`src/rtl/mxv_result_serializer_if.sv`:
```
// Stream interface for mxv_result_serializer: wide result capture in,
// one element per cycle out over valid/ready.
interface mxv_result_serializer_if #(
    parameter int element_width = 32,
    parameter int NI            = 8
);
    logic [NI*element_width-1:0] result_in;
    logic                        result_valid;
    logic [element_width-1:0]    elem_out;
    logic                        elem_valid;
    logic                        elem_ready;
    logic                        elem_last;

    // Serializer side: consumes results, produces the element stream.
    modport master (
        input  result_in,
        input  result_valid,
        input  elem_ready,
        output elem_out,
        output elem_valid,
        output elem_last
    );

    // Environment side: producer of results and consumer of elements.
    modport slave (
        output result_in,
        output result_valid,
        output elem_ready,
        input  elem_out,
        input  elem_valid,
        input  elem_last
    );
endinterface

```
`src/rtl/mxv_result_serializer.sv`:
```
// Buffers wide matrix-by-vector results and streams them element by element.
// Optional running checksum output: define MXV_RESULT_CHECKSUM_EN.
module mxv_result_serializer #(
    parameter int element_width = 32,
    parameter int NI            = 8,
    parameter int FIFO_DEPTH    = 4,
    parameter int FIFO_AW       = 2
) (
    input  logic                 clk,
    input  logic                 reset,
    mxv_result_serializer_if.master bus,
    input  logic [31:0]          total_elements,
    output logic                 done,
    output logic                 overflow,
    output logic [FIFO_AW:0]     fifo_level
`ifdef MXV_RESULT_CHECKSUM_EN
    ,
    output logic [element_width-1:0] checksum
`endif
);

    localparam int WW = NI * element_width;
    localparam int IW = (NI > 1) ? $clog2(NI) : 1;
    localparam logic [FIFO_AW:0] DEPTH_L = (FIFO_AW+1)'(FIFO_DEPTH);

    typedef enum logic [1:0] {
        IDLE,
        RUN,
        DONE
    } state_t;

    state_t state, state_n;

    logic [31:0]          tot_r;
    logic [31:0]          count;
    logic [IW-1:0]        idx;
    logic [WW-1:0]        mem [FIFO_DEPTH];
    logic [FIFO_AW-1:0]   wr_ptr;
    logic [FIFO_AW-1:0]   rd_ptr;
    logic [WW-1:0]        head;
    logic [element_width-1:0] elem_sel;

    logic full;
    logic empty;
    logic valid;
    logic last;
    logic xfer;
    logic idx_end;
    logic pop;
    logic push;
    logic drop;
    logic flush;

    assign full    = (fifo_level == DEPTH_L);
    assign empty   = (fifo_level == '0);
    assign head    = mem[rd_ptr];
    assign valid   = (state == RUN) && !empty;
    assign last    = valid && (count == tot_r - 32'd1);
    assign xfer    = valid && bus.elem_ready;
    assign idx_end = (int'(idx) == NI - 1);
    assign pop     = xfer && idx_end;
    assign flush   = (state_n == DONE);
    assign push    = (state != DONE) && bus.result_valid && (!full || pop);
    assign drop    = (state != DONE) && bus.result_valid && full && !pop;

    assign bus.elem_valid = valid;
    assign bus.elem_last  = last;
    assign bus.elem_out   = elem_sel;

    // Pick element[idx] of the head word; element 0 sits in the MSBs.
    always_comb begin
        elem_sel = '0;
        for (int i = 0; i < NI; i++) begin
            if (int'(idx) == i) begin
                elem_sel = head[WW-1-i*element_width -: element_width];
            end
        end
    end

    // Next-state logic: one latch cycle, stream, then park until reset.
    always_comb begin
        state_n = state;
        unique case (state)
            IDLE:    state_n = (total_elements == 32'd0) ? DONE : RUN;
            RUN:     if (xfer && last) state_n = DONE;
            DONE:    state_n = DONE;
            default: state_n = IDLE;
        endcase
    end

    // State register.
    always_ff @(posedge clk) begin
        if (reset) begin
            state <= IDLE;
        end else begin
            state <= state_n;
        end
    end

    // Latch the vector length during the single IDLE cycle.
    always_ff @(posedge clk) begin
        if (reset) begin
            tot_r <= '0;
        end else if (state == IDLE) begin
            tot_r <= total_elements;
        end
    end

    // Word storage; contents need no reset since pointers gate visibility.
    always_ff @(posedge clk) begin
        if (push) begin
            mem[wr_ptr] <= bus.result_in;
        end
    end

    // FIFO pointers and occupancy; cleared when the vector completes.
    always_ff @(posedge clk) begin
        if (reset || flush) begin
            wr_ptr     <= '0;
            rd_ptr     <= '0;
            fifo_level <= '0;
        end else begin
            if (push) begin
                wr_ptr <= wr_ptr + 1'b1;
            end
            if (pop) begin
                rd_ptr <= rd_ptr + 1'b1;
            end
            if (push && !pop) begin
                fifo_level <= fifo_level + 1'b1;
            end else if (pop && !push) begin
                fifo_level <= fifo_level - 1'b1;
            end
        end
    end

    // Element index within the head word and delivered-element count.
    always_ff @(posedge clk) begin
        if (reset) begin
            idx   <= '0;
            count <= '0;
        end else if (xfer) begin
            count <= count + 32'd1;
            if (last || idx_end) begin
                idx <= '0;
            end else begin
                idx <= idx + 1'b1;
            end
        end
    end

    // Sticky completion and dropped-capture flags.
    always_ff @(posedge clk) begin
        if (reset) begin
            done     <= 1'b0;
            overflow <= 1'b0;
        end else begin
            if (flush) begin
                done <= 1'b1;
            end
            if (drop) begin
                overflow <= 1'b1;
            end
        end
    end

`ifdef MXV_RESULT_CHECKSUM_EN
    // Wrapping sum of every delivered element; frozen after completion.
    always_ff @(posedge clk) begin
        if (reset) begin
            checksum <= '0;
        end else if (xfer && !done) begin
            checksum <= checksum + elem_sel;
        end
    end
`endif

endmodule

```
`src/flat_wrapper.sv`:
```
// flat-port wrapper written by rule: the top's interface ports become plain ports
module mxv_result_serializer_flat 
#(
    parameter int element_width = 32,
    parameter int NI            = 8,
    parameter int FIFO_DEPTH    = 4,
    parameter int FIFO_AW       = 2
)
  (clk, reset, total_elements, done, overflow, fifo_level, bus_result_in, bus_result_valid, bus_elem_ready, bus_elem_out, bus_elem_valid, bus_elem_last);
  mxv_result_serializer_if #(.element_width(element_width), .NI(NI)) bus_i ();
  input  logic clk;
  input  logic reset;
  input  logic [31:0] total_elements;
  output logic done;
  output logic overflow;
  output logic [FIFO_AW:0] fifo_level;
  input wire logic [$bits(bus_i.result_in)-1:0] bus_result_in;
  input wire logic [$bits(bus_i.result_valid)-1:0] bus_result_valid;
  input wire logic [$bits(bus_i.elem_ready)-1:0] bus_elem_ready;
  output wire logic [$bits(bus_i.elem_out)-1:0] bus_elem_out;
  output wire logic [$bits(bus_i.elem_valid)-1:0] bus_elem_valid;
  output wire logic [$bits(bus_i.elem_last)-1:0] bus_elem_last;
  assign bus_i.result_in = bus_result_in;
  assign bus_i.result_valid = bus_result_valid;
  assign bus_i.elem_ready = bus_elem_ready;
  assign bus_elem_out = bus_i.elem_out;
  assign bus_elem_valid = bus_i.elem_valid;
  assign bus_elem_last = bus_i.elem_last;
  mxv_result_serializer #(.element_width(element_width), .NI(NI), .FIFO_DEPTH(FIFO_DEPTH), .FIFO_AW(FIFO_AW)) u_core (.clk(clk), .reset(reset), .bus(bus_i), .total_elements(total_elements), .done(done), .overflow(overflow), .fifo_level(fifo_level));
endmodule
```
`config.mk`:
```
export PLATFORM = asap7
export DESIGN_NAME = mxv_result_serializer_flat
export DESIGN_NICKNAME = d
export VERILOG_FILES = /design/src/rtl/mxv_result_serializer_if.sv /design/src/rtl/mxv_result_serializer.sv /design/src/flat_wrapper.sv
export SDC_FILE = /design/constraint.sdc
export NUM_CORES = 1
export LEC_CHECK = 0
export BUFFER_PORTS_ARGS = -buffer_cell BUFx4_ASAP7_75t_R
export CAP_MARGIN = 10
export CORE_MARGIN = 0.5
export CORE_UTILIZATION = 55
export CORNER = BC
export DETAILED_ROUTE_END_ITERATION = 7
export HOLD_SLACK_MARGIN = 10.0
export PLACE_DENSITY = 0.75
export SYNTH_ARGS = -nofsm -noshare
export SYNTH_HDL_FRONTEND = slang
export SYNTH_SLANG_ARGS = --single-unit
```
`constraint.sdc`:
```
# times in ps, capacitances in fF
create_clock -name clk -period 840 [get_ports clk]
set_input_delay 126 -clock clk [delete_from_list [all_inputs] [get_ports clk]]
set_output_delay 126 -clock clk [all_outputs]
set_load 0.5 [all_outputs]
```
Word level (Yosys, flattened, before mapping)
Memories as Yosys holds them, arrays and structs flattened. A register that Yosys moved wholly into a read port is not among the register bits. Index checks and enable logic that the tools add are counted.

Input port bits: 292. Memory bits (read-only): 0. RAM bits: 1024. Latch bits: 0. Memories: 1. Register bits after elaboration: 78.

Bitwise logic cells: 0. Shift operators: 0. Div/mod/pow operators: 0. Equal/unequal tests: 13. $mul: 0. Magnitude comparators: 0. $add $sub $neg: 7. Muxes and demuxes: 18. Reduce and logical (&&, ||, !) cells: 23.

Memory list: u_core.mem (depth 4, bits a word 256, rd ports 1, clocked after Yosys merged registers in 1, write ports 1, line mxv_result_serializer.sv:37) `logic [WW-1:0] mem [FIFO_DEPTH];`.

Operator list (count): $mux 32 (8); $add 32x1->32 const B (1); $eq 32x32->1 (1); $logic_not 32->1 (1); $sub 32x1->32 const B (1); $eq 3x3->1 const B (5); $logic_and 1x1->1 (11); $mux 3 (3); $mux 2 (4); $add 3x1->3 const B (2); $eq 3x2->1 const B (2); $logic_not 3->1 (2); $pmux 2 s3 (1); $add 2x1->2 const B (2); $eq 2x2->1 const B (2); $logic_not 1->1 (4); $eq 3x1->1 const B (1); $logic_or 1x1->1 (3); $sub 3x1->3 const B (1); $eq 2x1->1 const B (1); $logic_not 2->1 (1); $mux 1 (2); $ne 2x2->1 const B (1); $reduce_bool 2->1 (1).

Longest topological paths before layout
Word-level depth: 11. Gate-level depth with buffers: 12. Mapped depth without buffers: 7.

Least setup slack after synthesis
Ideal clock, no wire load.

Kind: reg2out. From: register u_core.tot_r[1]. To: output port bus_elem_last. Slack: 468.6 ps. Path buffers: 1. Arrival: 245.4 ps. Data required time: 714.0 ps. Stages on the path, launching flop included: 9. Cells stage by stage: DFFHQNx1 > AND4x1 > BUFx2 > AND5x1 > XNOR2x2 > OA22x2 > AND5x1 > OA211x2 > AND3x1.

Word-level cells in the longest chain between the ends: 3.

RTL lines: start: declaration (line mxv_result_serializer.sv:34) `logic [31:0] tot_r;`; start signal: assignment (line mxv_result_serializer.sv:105) `tot_r <= total_elements;`; $sub 32x1->32 (line mxv_result_serializer.sv:58) `assign last = valid && (count == tot_r - 32'd1);`; $eq 32x32->1 (line mxv_result_serializer.sv:58); $logic_and 1x1->1 (line mxv_result_serializer.sv:58); end: declaration (line flat_wrapper.sv:22) `output wire logic [$bits(bus_i.elem_last)-1:0] bus_elem_last;`.

Every way passes these cells.

==> load_flow_metrics.sql <==
INSERT INTO impl_metrics (metric_group, metric, value, unit) VALUES
('status', 'outcome', 'finished with violations', ''),
('status', 'failed_checks', 'slew limit', ''),
('clock_tree', 'cts_setup_buffers', '0', ''),
('synthesis', 'syn_area_per_cell', '0.125', 'um^2'),
('worst_hold_path', 'hp-start', 'u_core.overflow', ''),
('layout', 'final_layout_size_suffix_gt1_share', '23.2', '%'),
('die', 'start_util', '55.1', '%'),
('placement', 'port_buffers', '330', ''),
('clock_tree', 'cts.clk_slew.worst_paths', '15', 'ps'),
('route', 'drc_errors', '0', ''),
('sta', 'fmaxAchievable', '1470', 'MHz'),
('die', 'dieHeight', '37.8', 'um'),
('die', 'chipWidth', '37.8', 'um'),
('route', 'vias_per_cell', '8.01', ''),
('layout', 'nets', '6198', ''),
('sta', 'timing.final.crit_period', '681', 'ps'),
('power_and_ir_drop', 'power.static_leakage', '487', 'nW'),
('run', 'cap_violations', '0', ''),
('clock_tree', 'clock_buffer_count_from_cts', '56', ''),
('layout', 'final_area', '785', 'um^2'),
('critical_path', 'critPathLaunchType', 'flip-flop', ''),
('sta', 'worst_pin_slew', '420', 'ps'),
('grt', 'grt_pass1_wl', '25900', 'um'),
('layout', 'num-fill-cells', '6844', ''),
('synthesis', 'syn-instance-count', '5925', ''),
('placement', 'gp_routability_congestion', '0.581', ''),
('layout', 'post_layout_nonfiller_instances', '6294', ''),
('synthesis', 'yosysSeqAreaShare', '43.3', '%'),
('clock_tree', 'ctsHoldBuffers', '0', ''),
('sta', 'slew_violations', '166', ''),
('critical_path', 'crit_path_max_fanout', '127', ''),
('grt', 'grt-ovfl-total', '0', ''),
('route', 'drt_first_iter_violations', '1470', ''),
('power_and_ir_drop', 'post-layout-total-power', '7.19', 'mW'),
('synthesis', 'yosysWarningCount', '1', ''),
('sta', 'final.setup_skew', '10.6', 'ps'),
('layout', 'post-route-util', '58.2', '%'),
('critical_path', 'worst-endpoint-arrival', '555', 'ps'),
('layout', 'synthToLayoutAreaGrowth', '5.51', '%'),
('clock_tree', 'clock_latency', '87', 'ps'),
('route', 'routed_wire_length_per_instance', '2.85', 'um'),
('clock_tree', 'post_cts_resized', '0', ''),
('sta', 'final.period_utilization', '81.1', '%'),
('layout', 'most_used_cells_in_the_layout_excluding_fill_and_tap_cells', '1102 x DFFHQNx1, 1097 x AO21x1, 1046 x NOR2x1', ''),
('worst_hold_path', 'min-delay-path-class', 'flip-flop to flip-flop', ''),
('layout', 'layout.cells.most_common', 'DFFHQNx1', ''),
('synthesis', 'mappedNetlistArea', '744', 'um^2'),
('placement', 'post_detailed_placement_half_perimeter_wirelength', '12300', 'um'),
('synthesis', 'mappedNetlistNets', '6217', ''),
('critical_path', 'r2r-start', 'u_core.idx[0]', ''),
('synthesis', 'synth.ff_latch_count', '1104', ''),
('synthesis', 'yosys.cell_types.count', '28', ''),
('route', 'drt_wl_total', '17900', 'um'),
('clock_tree', 'clock_tree.buffer_depth', '3', ''),
('sta', 'finalSetupTns', '0', 'ps'),
('sta', 'finalSetupViolCount', '0', ''),
('sta', 'timing_hold_violations_final', '0', ''),
('grt', 'number_of_global_route_vias_before_repair', '42837', ''),
('clock_tree', 'clk_root_buf', 'BUFx8', ''),
('sta', 'rsz_0062_raised_after_global_routing', 'false', ''),
('clock_tree', 'tritoncts', 'done', ''),
('placement', 'placed_cells', '6188', ''),
('grt', 'global_route.usage.m3', '27.0', '%'),
('route', 'via_count', '50429', ''),
('grt', 'globalRoute.busiestLayer', 'M2', ''),
('critical_path', 'worst_setup_path_end_kind', 'output port', ''),
('die', 'design.core.area', '1350', 'um^2'),
('layout', 'antenna-diode-count', '0', ''),
('route', 'ant_nets', '0', ''),
('route', 'drt_pre_antenna_iters', '4', ''),
('grt', 'grt_start_max_net_pins', '141', ''),
('grt', 'm2_usage', '35.4', '%'),
('critical_path', 'timing_worst_setup_path_type', 'flip-flop to output port', ''),
('power_and_ir_drop', 'power_density', '9170', 'nW/um^2'),
('placement', 'post_dp_area', '760', 'um^2'),
('power_and_ir_drop', 'ir_worst_vdd', '4180', 'uV'),
('grt', 'groute.usage.overall', '14.6', '%'),
('clock_tree', 'cts-htree-levels', '2', ''),
('die', 'num_io_pins', '331', ''),
('clock_tree', 'cts_num_sinks', '1104', ''),
('sta', 'timing.max_slew.rel_slack', '-31.4', '%'),
('grt', 'grtUsagem4', '5.40', '%'),
('die', 'full_die_area', '1430', 'um^2'),
('critical_path', 'required', '714', 'ps'),
('die', 'floorplan.rows', '136', '');
## sequential cells by signal (all words and copies together) (netlist names), named ones only
| name | cells |
|---|---|
| u_core.count | 32 |
| u_core.done | 1 |
| u_core.fifo_level | 3 |
| u_core.idx | 3 |
| u_core.mem | 1024 |
| u_core.overflow | 1 |
| u_core.rd_ptr | 2 |
| u_core.state | 2 |
| u_core.tot_r | 32 |
| u_core.wr_ptr | 2 |
## layer usage
layer	routed length [um]	vias to the layer above
M3	7940	2974
M4	2300	336
M6	21	0
M7	0	-
M2	6810	27463
M1	-	19648
M5	852	8
## cell type report
cell class                      count  area [um^2]  share of cell area [%]
Multi-Input combinational cell   3853          366                    46.7
Sequential cell                  1104          322                    41.0
Timing Repair Buffer              384         40.3                    5.13
Clock buffer                       89         22.7                    2.89
Inverter                          507         22.2                    2.83
Tap cell                          341         9.94                    1.27
Clock inverter                     16         1.40                   0.178
## logic make-up after synthesis
logic type	share of synthesized area (%)
AO/OA/AOI/OAI	25.2
AND/OR/NAND/NOR	22.4
flip-flops	43.3
buffers and inverters	7.54
XOR/XNOR	1.51
## through the flow
| step | hold slack, ps | worst slack [ps] |
|---|---|---|
| finish | 46.7 | 159 |
| detailed placement | 46.1 | 315 |
| floorplan | 45.4 | 469 |
| global route | 48.1 | 147 |
| CTS | 46.9 | 218 |
| global placement | 46.2 | 316 |
## critical path: stages (launching register included)
cell and delay, ps:
DFFHQNx3 108, BUFx6f 41, OA211x2 78, OA21x2 20
AO21x1 24, OR4x1 35, BUFx4 22
## report_power, final
part	internal (mW)	switching (mW)
Combinational	1.15	0.763
Sequential	3.24	0.556
Clock	0.766	0.712
## worst paths after layout
check	endpoint	slack (ps)	cells after the start
hold reg to reg	u_core.overflow	47	2
setup reg to reg	u_core.mem[2][66]	378	7
setup / recovery	bus_elem_out[22]	159	6
hold / removal	u_core.overflow	47	2
## synthesized netlist by cell type
master,instances,area [um^2]
AOI21x1,12,1.40
OA211x2,511,59.6
AOI211x1,3,0.525
NAND3x1,2,0.321
XNOR2x2,47,7.54
AO21x1,1097,96.0
AO222x2,3,0.525
OA21x2,227,23.2
OAI22x1,1,0.146
AND5x1,12,1.40
AND2x2,29,2.54
AND4x1,29,2.96
AO32x1,2,0.233
AND2x4,1,0.146
NAND2x1,527,46.1
DFFHQNx1,1104,322
OA22x2,1,0.146
AND3x1,55,4.81
OR2x2,46,4.02
BUFx3,17,1.49
OR3x1,26,2.27
OAI21x1,49,5.72
XOR2x2,23,3.69
NOR2x1,1046,91.5
OR5x1,14,1.63
OR4x1,90,9.19
INVx1,507,22.2
BUFx2,444,32.4
No activity file was read; power rests on OpenSTA's default activity.
